File: src/rtl/gray_sequence_checker_4_bit_pkg.sv
// ============================================================================
// Module   : gray_seq_pkg
// Purpose  : Shared constants, FSM state type and Gray-to-binary conversion
//            for the 4-bit Gray sequence checker.
// Revision : 1.0 - initial release
// ============================================================================
`default_nettype none

package gray_seq_pkg;

  localparam int GRAY_WIDTH = 4;

  typedef enum logic [1:0] {
    IDLE    = 2'd0,
    ACQUIRE = 2'd1,
    TRACK   = 2'd2
  } state_t;

  // MSB passes straight through; each lower bit folds in the bit above it.
  function automatic logic [GRAY_WIDTH-1:0] gray_to_bin(input logic [GRAY_WIDTH-1:0] g);
    logic [GRAY_WIDTH-1:0] b;
    b[GRAY_WIDTH-1] = g[GRAY_WIDTH-1];
    for (int i = GRAY_WIDTH - 2; i >= 0; i--) begin
      b[i] = b[i+1] ^ g[i];
    end
    return b;
  endfunction

endpackage

`default_nettype wire

File: src/rtl/gray_sequence_checker_4_bit_if.sv
// ============================================================================
// Module   : gray_sequence_checker_4_bit_if
// Purpose  : Signal bundle between a Gray count source/consumer and the checker.
// Revision : 1.0 - initial release
// ============================================================================
`default_nettype none

interface gray_sequence_checker_4_bit_if #(
  parameter int POS_WIDTH     = 16,
  parameter int ERR_CNT_WIDTH = 8
);
  import gray_seq_pkg::*;

  logic                     Enable_In;
  logic [GRAY_WIDTH-1:0]    Gray_In;
  logic [GRAY_WIDTH-1:0]    Binary_Out;
  logic [POS_WIDTH-1:0]     Position_Out;
  logic                     Dir_Out;
  logic                     Step_Valid_Out;
  logic                     Wrap_Out;
  logic                     Error_Out;
  logic [ERR_CNT_WIDTH-1:0] Error_Count_Out;

  modport master (
    output Enable_In, Gray_In,
    input  Binary_Out, Position_Out, Dir_Out, Step_Valid_Out,
           Wrap_Out, Error_Out, Error_Count_Out
  );

  modport slave (
    input  Enable_In, Gray_In,
    output Binary_Out, Position_Out, Dir_Out, Step_Valid_Out,
           Wrap_Out, Error_Out, Error_Count_Out
  );

endinterface

`default_nettype wire

File: src/rtl/gray_sequence_checker_4_bit_sync_chain.sv
// ============================================================================
// Module   : gray_sync_chain
// Purpose  : SYNC_STAGES-deep multi-bit synchronizer with synchronous reset.
// Revision : 1.0 - initial release
// ============================================================================
`default_nettype none

module gray_sync_chain #(
  parameter int SYNC_STAGES = 2,
  parameter int WIDTH       = 4
) (
  input  wire logic             clk,
  input  wire logic             rst,
  input  wire logic [WIDTH-1:0] d,
  output logic      [WIDTH-1:0] q
);

  logic [WIDTH-1:0] r_stage [SYNC_STAGES];

  always_ff @(posedge clk) begin
    if (rst) begin
      for (int i = 0; i < SYNC_STAGES; i++) begin
        r_stage[i] <= '0;
      end
    end else begin
      r_stage[0] <= d;
      for (int i = 1; i < SYNC_STAGES; i++) begin
        r_stage[i] <= r_stage[i-1];
      end
    end
  end

  assign q = r_stage[SYNC_STAGES-1];

endmodule

`default_nettype wire

File: src/rtl/gray_sequence_checker_4_bit.sv
// ============================================================================
// Module   : gray_sequence_checker_4_bit
// Purpose  : Synchronizes a 4-bit Gray count, classifies each change as a
//            forward/backward step or error, and tracks position and errors.
//            Optional macro GRAY_SEQ_ERROR_COUNT_EN builds the error counter.
// Revision : 1.0 - initial release
// ============================================================================
`default_nettype none

module gray_sequence_checker_4_bit
  import gray_seq_pkg::*;
#(
  parameter int SYNC_STAGES   = 2,
  parameter int POS_WIDTH     = 16,
  parameter int ERR_CNT_WIDTH = 8
) (
  input wire logic Clk_In,
  input wire logic Reset_In,
  gray_sequence_checker_4_bit_if.slave bus
);

  logic [GRAY_WIDTH-1:0] w_sync_gray;
  logic [GRAY_WIDTH-1:0] w_b_new;
  logic [GRAY_WIDTH-1:0] w_delta;

  state_t                r_state, w_state_nxt;
  logic [GRAY_WIDTH-1:0] r_bin,   w_bin_nxt;
  logic [POS_WIDTH-1:0]  r_pos,   w_pos_nxt;
  logic                  r_dir,   w_dir_nxt;
  logic                  r_step,  w_step_nxt;
  logic                  r_wrap,  w_wrap_nxt;
  logic                  r_err,   w_err_nxt;

  gray_sync_chain #(
    .SYNC_STAGES (SYNC_STAGES),
    .WIDTH       (GRAY_WIDTH)
  ) u_sync (
    .clk (Clk_In),
    .rst (Reset_In),
    .d   (bus.Gray_In),
    .q   (w_sync_gray)
  );

  assign w_b_new = gray_to_bin(w_sync_gray);
  assign w_delta = w_b_new - r_bin;

  // r_bin doubles as the step reference: both always take the same new sample.
  always_comb begin
    w_state_nxt = r_state;
    w_bin_nxt   = r_bin;
    w_pos_nxt   = r_pos;
    w_dir_nxt   = r_dir;
    w_step_nxt  = 1'b0;
    w_wrap_nxt  = 1'b0;
    w_err_nxt   = 1'b0;

    case (r_state)
      IDLE: begin
        if (bus.Enable_In) begin
          w_state_nxt = ACQUIRE;
        end
      end
      ACQUIRE: begin
        w_bin_nxt   = w_b_new;
        w_state_nxt = bus.Enable_In ? TRACK : IDLE;
      end
      TRACK: begin
        if (!bus.Enable_In) begin
          w_state_nxt = IDLE;
        end else begin
          w_bin_nxt = w_b_new;
          case (w_delta)
            4'd0: ;
            4'd1: begin
              w_step_nxt = 1'b1;
              w_dir_nxt  = 1'b1;
              w_pos_nxt  = r_pos + POS_WIDTH'(1);
              w_wrap_nxt = (r_bin == 4'd15);
            end
            4'd15: begin
              w_step_nxt = 1'b1;
              w_dir_nxt  = 1'b0;
              w_pos_nxt  = r_pos - POS_WIDTH'(1);
              w_wrap_nxt = (r_bin == 4'd0);
            end
            default: w_err_nxt = 1'b1;
          endcase
        end
      end
      default: w_state_nxt = ACQUIRE;
    endcase
  end

  always_ff @(posedge Clk_In) begin
    if (Reset_In) begin
      r_state <= ACQUIRE;
      r_bin   <= '0;
      r_pos   <= '0;
      r_dir   <= 1'b1;
      r_step  <= 1'b0;
      r_wrap  <= 1'b0;
      r_err   <= 1'b0;
    end else begin
      r_state <= w_state_nxt;
      r_bin   <= w_bin_nxt;
      r_pos   <= w_pos_nxt;
      r_dir   <= w_dir_nxt;
      r_step  <= w_step_nxt;
      r_wrap  <= w_wrap_nxt;
      r_err   <= w_err_nxt;
    end
  end

`ifdef GRAY_SEQ_ERROR_COUNT_EN
  logic [ERR_CNT_WIDTH-1:0] r_err_cnt;

  always_ff @(posedge Clk_In) begin
    if (Reset_In) begin
      r_err_cnt <= '0;
    end else if (w_err_nxt && (r_err_cnt != {ERR_CNT_WIDTH{1'b1}})) begin
      r_err_cnt <= r_err_cnt + ERR_CNT_WIDTH'(1);
    end
  end

  assign bus.Error_Count_Out = r_err_cnt;
`else
  assign bus.Error_Count_Out = '0;
`endif

  assign bus.Binary_Out     = r_bin;
  assign bus.Position_Out   = r_pos;
  assign bus.Dir_Out        = r_dir;
  assign bus.Step_Valid_Out = r_step;
  assign bus.Wrap_Out       = r_wrap;
  assign bus.Error_Out      = r_err;

endmodule

`default_nettype wire
File: src/flat_wrapper.sv
// flat-port wrapper written by rule: the top's interface ports become plain ports
module gray_sequence_checker_4_bit_flat import gray_seq_pkg::*;
#(
  parameter int SYNC_STAGES   = 2,
  parameter int POS_WIDTH     = 16,
  parameter int ERR_CNT_WIDTH = 8
)
  (Clk_In, Reset_In, bus_Enable_In, bus_Gray_In, bus_Binary_Out, bus_Position_Out, bus_Dir_Out, bus_Step_Valid_Out, bus_Wrap_Out, bus_Error_Out, bus_Error_Count_Out);
  gray_sequence_checker_4_bit_if #(.POS_WIDTH(POS_WIDTH), .ERR_CNT_WIDTH(ERR_CNT_WIDTH)) bus_i ();
  input wire logic Clk_In;
  input wire logic Reset_In;
  input wire logic [$bits(bus_i.Enable_In)-1:0] bus_Enable_In;
  input wire logic [$bits(bus_i.Gray_In)-1:0] bus_Gray_In;
  output wire logic [$bits(bus_i.Binary_Out)-1:0] bus_Binary_Out;
  output wire logic [$bits(bus_i.Position_Out)-1:0] bus_Position_Out;
  output wire logic [$bits(bus_i.Dir_Out)-1:0] bus_Dir_Out;
  output wire logic [$bits(bus_i.Step_Valid_Out)-1:0] bus_Step_Valid_Out;
  output wire logic [$bits(bus_i.Wrap_Out)-1:0] bus_Wrap_Out;
  output wire logic [$bits(bus_i.Error_Out)-1:0] bus_Error_Out;
  output wire logic [$bits(bus_i.Error_Count_Out)-1:0] bus_Error_Count_Out;
  assign bus_i.Enable_In = bus_Enable_In;
  assign bus_i.Gray_In = bus_Gray_In;
  assign bus_Binary_Out = bus_i.Binary_Out;
  assign bus_Position_Out = bus_i.Position_Out;
  assign bus_Dir_Out = bus_i.Dir_Out;
  assign bus_Step_Valid_Out = bus_i.Step_Valid_Out;
  assign bus_Wrap_Out = bus_i.Wrap_Out;
  assign bus_Error_Out = bus_i.Error_Out;
  assign bus_Error_Count_Out = bus_i.Error_Count_Out;
  gray_sequence_checker_4_bit #(.SYNC_STAGES(SYNC_STAGES), .POS_WIDTH(POS_WIDTH), .ERR_CNT_WIDTH(ERR_CNT_WIDTH)) u_core (.Clk_In(Clk_In), .Reset_In(Reset_In), .bus(bus_i));
endmodule
File: config.mk
export PLATFORM = ihp-sg13g2
export DESIGN_NAME = gray_sequence_checker_4_bit_flat
export DESIGN_NICKNAME = d
export VERILOG_FILES = /design/src/rtl/gray_sequence_checker_4_bit_pkg.sv /design/src/rtl/gray_sequence_checker_4_bit_if.sv /design/src/rtl/gray_sequence_checker_4_bit_sync_chain.sv /design/src/rtl/gray_sequence_checker_4_bit.sv /design/src/flat_wrapper.sv
export SDC_FILE = /design/constraint.sdc
export NUM_CORES = 1
export LEC_CHECK = 0
export BUFFER_PORTS_ARGS = -buffer_cell sg13g2_buf_4
export CAP_MARGIN = 10
export CORE_MARGIN = 20
export CORE_UTILIZATION = 30
export CTS_BUF_LIST = sg13g2_buf_16
export CTS_CLUSTER_DIAMETER = 150
export DETAILED_ROUTE_END_ITERATION = 7
export SLEW_MARGIN = 20
export SYNTH_ARGS = -nofsm -noshare
export SYNTH_HDL_FRONTEND = slang
export SYNTH_SLANG_ARGS = --single-unit
export TNS_END_PERCENT = 1
File: constraint.sdc
create_clock -name Clk_In -period 2.85 [get_ports Clk_In]
set_input_delay 0.1425 -clock Clk_In [delete_from_list [all_inputs] [get_ports Clk_In]]
set_output_delay 0.1425 -clock Clk_In [all_outputs]
set_load 0.01 [all_outputs]
==> impl_metrics.py, run 1 <==
metrics = {
    "status": {
        "status": "completed",
    },
    "floorplan": {
        "floorplan.rows": 31,
        "core_region_area_um2": 14400,
        "die_x_um": 163.1,
        "initial_util": 0.3159,
        "ioPinCount": 39,
        "dieHeight_um": 163.1,
        "floorplan.die_area_um2": 26610,
        "taps": 0,
    },
    "final_layout": {
        "finalCoreUtilization": 0.3918,
        "insertedDiodeCount": 0,
        "syn2layout_area_growth_pct": 24.01,
        "most-common-layout-cells": "nor2_1, dfrbpq_1, tiehi",
        "final.fill_count": 938,
        "layout.nets": 404,
        "final_common_cell": "nor2_1",
        "post_route_cells_drive_above_1_share": 0.1097,
    },
    "worst_hold_path": {
        "holdCritPathClass": "input port to flip-flop",
    },
    "logic_synthesis": {
        "synth_simple_gate_area_frac": 0.2884,
        "mappedNetlistArea_um2": 4549,
        "synth_sequential_area_ratio": 0.3662,
        "postSynth.topFlopCell": "dfrbpq_1",
        "synth_seq_cells": 34,
        "syn-instance-count": 318,
        "synthesis.yosys.warnings": 1,
        "combinational_family_with_the_most_area_after_synthesis": "simple AND/OR/NAND/NOR gates",
        "area_share_of_xor_xnor_cells_in_the_synthesized_design": 0.03191,
        "yosysTopAreaCellShare": 0.3662,
        "yosysTopAreaCell": "dfrbpq_1",
        "synth.distinct_cells": 34,
        "synth_area_per_cell_um2": 14.30,
        "synthTopCellsByArea": "dfrbpq_1, mux2_1, a221oi_1",
        "synth_compound_area_frac": 0.1579,
        "post_synth_mux_area_share": 0.07180,
    },
    "placement": {
        "buffers_added_on_ports": 30,
        "final_hpwl_dp_mm": 7.043,
        "gp_congestion": 0.5024,
        "pre_cts_slack_ps": 624.9,
    },
    "drt": {
        "final_antenna_net_count": 0,
        "wirelength_mm": 9.029,
        "vias": 2410,
        "detail_route.vias_per_cell": 6.010,
        "drt_pass_1_iters": 4,
        "drt_first_iter_violations": 161,
        "routed.top_layer": "Metal4",
        "wire_per_inst_um": 22.52,
        "drcViolationCount": 0,
        "detail_route.wirelength.metal2_mm": 4.744,
        "metal4WireLength_um": 431,
        "wl_metal3_mm": 3.853,
    },
    "timing": {
        "hold_violations": 0,
        "slew_headroom": 0.8575,
        "fin_worst_setup_slack_ps": 568.7,
        "worst-slew-pin-transition_ps": 357.3,
        "grt_setup_unrepaired": "no",
        "layout_min_cycle_time_ps": 2281,
        "drv_fanout": 0,
        "min_period_over_period": 0.8005,
        "setup-tns-final_ps": 0,
        "max_freq_mhz": 438.3,
        "report.final.setup_viol": 0,
        "final.setup_skew_ps": 2.306,
        "report.final.slew_viol_count": 0,
    },
    "clocking": {
        "cts_num_sinks": 34,
        "cts_resized": 0,
        "tritoncts_clock_tree": "built",
        "clk_path_buf_depth": 2,
        "numCtsBuffers": 9,
        "cts.repair_timing.setup_buffer_count": 0,
        "cts.root.buffer_cell": "buf_16",
        "latest_clock_arrival_within_the_worst_skew_pair_ps": 160,
        "cts_hold_buffers": 0,
        "clk_pin_slew_worst_paths_ps": 20,
        "cts_htree_levels": 3,
    },
    "setup_path": {
        "crit_path_from": "u_core.u_sync.r_stage[0][7]",
        "cp-start-kind": "flip-flop",
        "rr_startpoint": "u_core.u_sync.r_stage[0][7]",
        "timing.critical_path.arrival_ps": 2320,
        "rr_endpoint": "u_core.bus.Position_Out[10]",
        "worst-path-max-fanout": 8,
        "worstSetupEndpoint": "u_core.bus.Position_Out[10]",
        "reg2reg_slack_ps": 570,
        "timing.setup.critical_path_class": "flip-flop to flip-flop",
        "worst_ep_required_time_ps": 2890,
        "type_of_element_capturing_the_critical_path": "flip-flop",
        "ff2ff_path_depth": 9,
    },
    "grt": {
        "grt_util_all_layers": 0.04927,
        "grt-ovfl-total": 0,
        "first_global_vias": 2462,
        "antenna_found_initial": 0,
        "grt_start_max_net_pins": 9,
        "grt_pass1_wl_mm": 14.92,
    },
    "power_and_ir_drop": {
        "max-vdd-ir-drop_mv": 2.350,
        "totalPowerFinal_mw": 1.511,
        "power_leakage_nw": 573.5,
        "cellPowerDensity_nw_per_um2": 267.8,
    },
    "job": {
        "drv.max_cap_violation_count": 0,
    },
}
worst max-delay path, cell delays in order, from the launching register on:
cell and delay (ps):
dfrbpq_1 250, xor2_1 200, xnor2_1 330, xor2_1 200, nor3_1 180, a21o_1 220, buf_1 210, nand4_1 150
a221oi_1 210, mux2_1 200
Yosys cell counts (4+ instances only):
library cell and n:
nor2_1 37, dfrbpq_1 34, o21ai_1 29, nor2b_1 27
a221oi_1 20, buf_1 20, mux2_1 18, nand3_1 16
inv_1 15, and2_1 12, nor3_1 12, a21oi_1 10
buf_2 7, nand2_1 7, and3_1 6, nand4_1 6
xnor2_1 5, xor2_1 5, nand2b_1 4, or4_1 4
cell families after synthesis:
kind of cell / Yosys count
and+or+nand+nor: 143
buffers and inverters: 46
DFF: 34
AOI/OAI and AO/OA: 65
xor gates and xnor gates: 10
muxes: 18
other: 2
layer usage:
layer   track usage  vias up
Metal1            -     1262
Metal5            0        -
Metal3      0.07372       77
Metal2       0.1290     1071
Metal4     0.001034        0
where the power goes:
group / internal, mW / total (mW) / switching, mW
sequential: 0.660 / 0.667 / 0.00762
clock: 0.464 / 0.643 / 0.178
combinational: 0.0691 / 0.200 / 0.131
total: 1.19 / 1.51 / 0.317
metrics by stage:
stage,instance area [um2],hold WS (ps),cells
after floorplan,4839,232.6,358
after global placement,5200,249.2,386
after detailed placement,5200,248.3,386
after CTS,5641,116.4,401
after global routing,5641,118.3,401
final,5641,133.1,401
layout make-up:
| class | count | area [um2] | share of cell area |
|---|---|---|---|
| sequential | 34 | 1666 | 0.2953 |
| timing repair buffer | 59 | 645.9 | 0.1145 |
| multi-input combinational | 236 | 2502 | 0.4436 |
| clock buffer | 9 | 408.2 | 0.07237 |
| clock inverter | 6 | 32.66 | 0.005790 |
| tie | 42 | 304.8 | 0.05404 |
| inverter | 15 | 81.65 | 0.01447 |
flip-flops by register name, summed over array words and instances (netlist names):
register and cells:
u_core.bus.Binary_Out 4, u_core.u_sync.r_stage 8, u_core.bus.Wrap_Out 1, u_core.bus.Dir_Out 1
u_core.bus.Step_Valid_Out 1, u_core.bus.Error_Out 1, u_core.r_state 2, u_core.bus.Position_Out 16
how the worst min path moves through the flow:
| stage | from | slack [ps] | to | cells after the start |
|---|---|---|---|---|
| 5_1_grt | bus_Gray_In[3] | 120 | u_core.u_sync.r_stage[0][3] | 2 |
| 3_3_place_gp | u_core.u_sync.r_stage[0][1] | 250 | u_core.u_sync.r_stage[0][5] | 1 |
| 4_1_cts | bus_Gray_In[2] | 120 | u_core.u_sync.r_stage[0][2] | 2 |
| 3_5_place_dp | u_core.u_sync.r_stage[0][1] | 250 | u_core.u_sync.r_stage[0][5] | 1 |
| 2_1_floorplan | bus_Gray_In[0] | 230 | u_core.u_sync.r_stage[0][0] | 1 |
| 6_report | bus_Gray_In[3] | 130 | u_core.u_sync.r_stage[0][3] | 2 |
No activity file was read; power rests on OpenSTA's default activity.
==> run 2, diff against run 1 <==
--- a/config.mk
+++ b/config.mk
@@ -5,6 +5,7 @@
 export SDC_FILE = /design/constraint.sdc
 export NUM_CORES = 1
 export LEC_CHECK = 0
+export ABC_AREA = 1
 export BUFFER_PORTS_ARGS = -buffer_cell sg13g2_buf_4
 export CAP_MARGIN = 10
 export CORE_MARGIN = 20
==> constraint.sdc (replaced) <==
create_clock -name Clk_In -period 2.03 [get_ports Clk_In]
set_input_delay 0.1015 -clock Clk_In [delete_from_list [all_inputs] [get_ports Clk_In]]
set_output_delay 0.1015 -clock Clk_In [all_outputs]
set_load 0.01 [all_outputs]
==> run 2 against run 1 <==
The run now ends with negative setup slack unresolved. Largest power group unchanged. Via count fell by 20%. Global-route usage fell by 0.34 points. Highest routed layer unchanged. Synthesized cell count fell by 19%.
==> impl_metrics.py, run 2 <==
metrics = {
    "clocking": {
        "cts_hold_buffers": 0,
        "numCtsBuffers": 9,
        "tritoncts_clock_tree": "built",
        "cts.root.buffer_cell": "buf_16",
        "cts_num_sinks": 34,
        "cts_htree_levels": 3,
        "clk_pin_slew_worst_paths_ps": 20,
        "latest_clock_arrival_within_the_worst_skew_pair_ps": 160,
        "clk_path_buf_depth": 2,
    },
    "worst_hold_path": {
        "holdCritPathClass": "input port to flip-flop",
        "holdPathStages": 2,
    },
    "logic_synthesis": {
        "postSynth.topFlopCell": "dfrbpq_1",
        "synthesis.yosys.warnings": 1,
        "yosys.cell_count.top_type": "dfrbpq_1",
        "synth_sequential_area_ratio": 0.4435,
        "yosysTopAreaCellShare": 0.4435,
        "syn-instance-count": 258,
        "synth.distinct_cells": 29,
        "yosysTopAreaCell": "dfrbpq_1",
        "mappedNetlistArea_um2": 3756,
        "ys_top_cells_by_count": "dfrbpq_1, nand2_1, xnor2_1",
        "synth_seq_cells": 34,
        "synth_area_per_cell_um2": 14.56,
        "synthTopCellsByArea": "dfrbpq_1, xnor2_1, nand2_2",
    },
    "final_layout": {
        "finalCoreUtilization": 0.4572,
        "max_reg_flops": 16,
        "regArea_um2": 1669,
        "insertedDiodeCount": 0,
        "final.fill_count": 731,
        "syn2layout_area_growth_pct": 43.48,
        "layout.nets": 403,
        "most-common-layout-cells": "buf_1, tiehi, dfrbpq_1",
        "post_route_cells_drive_above_1_share": 0.2045,
        "final_common_cell": "buf_1",
        "area_taken_by_multi_input_logic_gates_um2": 1825,
        "final_design_area_no_fill_um2": 5389,
    },
    "power_and_ir_drop": {
        "cellPowerDensity_nw_per_um2": 388.6,
        "switching_power_uw": 395.6,
        "clkPwrFrac": 0.432,
        "totalPowerFinal_mw": 2.094,
        "power.share.switching": 0.1889,
        "max-vdd-ir-drop_mv": 7.695,
        "seqPwrFrac": 0.449,
        "cellInternalPower_mw": 1.698,
        "power_leakage_nw": 432.3,
        "comb_power_share": 0.119,
    },
    "grt": {
        "antenna_found_initial": 0,
        "first_global_vias": 1923,
        "grt_util_all_layers": 0.04586,
        "grt-ovfl-total": 0,
        "grt_pass1_wl_mm": 11.76,
        "grt_start_max_net_pins": 9,
    },
    "drt": {
        "drt_pass_1_iters": 4,
        "detail_route.wirelength.metal2_mm": 4.163,
        "wire_per_inst_um": 18.24,
        "vias": 1916,
        "drcViolationCount": 0,
        "metal4WireLength_um": 102,
        "wirelength_mm": 7.314,
        "detail_route.vias_per_cell": 4.778,
        "final_antenna_net_count": 0,
        "drt_first_iter_violations": 41,
        "wl_metal3_mm": 3.047,
    },
    "setup_path": {
        "type_of_element_capturing_the_critical_path": "flip-flop",
        "timing.critical_path.arrival_ps": 2480,
        "cp-start-kind": "flip-flop",
        "worst-path-max-fanout": 4,
        "worst_ep_required_time_ps": 2060,
        "timing.setup.critical_path_class": "flip-flop to flip-flop",
        "ff2ff_path_depth": 29,
        "cp_slowest_cell": "dfrbpq_2",
        "critical_path.max_stage_delay_ps": 190,
        "cp_dominant_cell_by_count": "buf_1",
    },
    "placement": {
        "dpl-instance-area_um2": 4739,
        "buffers_added_on_ports": 30,
        "final_hpwl_dp_mm": 5.573,
        "gp_congestion": 0.5008,
    },
    "timing": {
        "grt_setup_unrepaired": "yes",
        "fin_worst_setup_slack_ps": -410.4,
        "max_freq_mhz": 409.8,
        "report.final.slew_viol_count": 0,
        "slew_headroom": 0.9074,
        "worst-slew-pin-transition_ps": 232.1,
        "final.setup_skew_ps": 2.836,
        "min_period_over_period": 1.202,
        "drv_fanout": 0,
        "layout_min_cycle_time_ps": 2440,
        "whs_ps": 92.54,
        "report.final.setup_viol": 10,
        "hold_violations": 0,
    },
    "floorplan": {
        "floorplan.die_area_um2": 23070,
        "taps": 0,
        "dieHeight_um": 151.9,
        "initial_util": 0.3187,
        "core_region_area_um2": 11790,
        "floorplan.rows": 28,
        "ioPinCount": 39,
        "die_x_um": 151.9,
    },
    "status": {
        "violations": "negative setup slack",
        "status": "finished, violations left",
    },
    "job": {
        "drv.max_cap_violation_count": 0,
    },
}
-- run 2: logic make-up after synthesis --
| group | synth area share |
|---|---|
| other | 0.003865 |
| AND/OR/NAND/NOR | 0.2459 |
| AO/OA/AOI/OAI | 0.1236 |
| XOR/XNOR | 0.1121 |
| buffers and inverters | 0.07102 |
| flip-flops | 0.4435 |
-- run 2: path summary, 6_finish.rpt --
path                          startpoint                     endpoint  slack [ps]
min reg2reg  u_core.u_sync.r_stage[0][0]  u_core.u_sync.r_stage[0][4]         250
max          u_core.u_sync.r_stage[0][6]   u_core.bus.Position_Out[5]        -410
min                       bus_Gray_In[3]  u_core.u_sync.r_stage[0][3]          90
max reg2reg  u_core.u_sync.r_stage[0][6]   u_core.bus.Position_Out[5]        -410
-- run 2: power by group through the flow --
stage / clock network, mW / logic, mW / registers (mW)
3_3_place_gp: 0 / 0.223 / 0.946
2_1_floorplan: 0 / 0.143 / 0.951
5_1_grt: 0.950 / 0.276 / 0.942
6_report: 0.904 / 0.249 / 0.941
4_1_cts: 0.920 / 0.243 / 0.941
3_5_place_dp: 0 / 0.229 / 0.947
-- run 2: critical path: cells and delay by family, from the launching register on --
| kind | cells | cell delay [ps] |
|---|---|---|
| xor+xnor | 2 | 240 |
| compound gates | 2 | 210 |
| buf+inv | 14 | 970 |
| simple gates | 11 | 710 |
| flops | 1 | 190 |
-- run 2: layer usage --
metal / vias to the layer above / share of wire / global-route usage
Metal1: 1086 / - / -
Metal2: 800 / 0.57 / 0.1213
Metal3: 30 / 0.42 / 0.06853
Metal4: 0 / 0.014 / 0
Metal5: - / 0 / 0
-- run 2: repair_timing --
item                       4_1_cts  5_1_grt
setup endpoints to repair        7       17
resized for setup                4       11
setup buffers                   21        0
pin swaps                        6        4
-- run 2: stage by stage --
step | cells | setup TNS, ps | setup WS (ps)
floorplan | 298 | -745.7 | -243.6
finish | 401 | -3110 | -410.4
detailed placement | 364 | -1794 | -349.2
CTS | 401 | -2580 | -329.8
global route | 401 | -5496 | -613.9
global placement | 364 | -1085 | -236.0
-- run 2: cell type report --
class                      count  share of cell area
multi-input combinational    182              0.3387
clock inverter                 7            0.007071
timing repair buffer         102              0.1828
clock buffer                   9             0.07576
tie                           42             0.05657
sequential                    34              0.3098
inverter                      25             0.02929
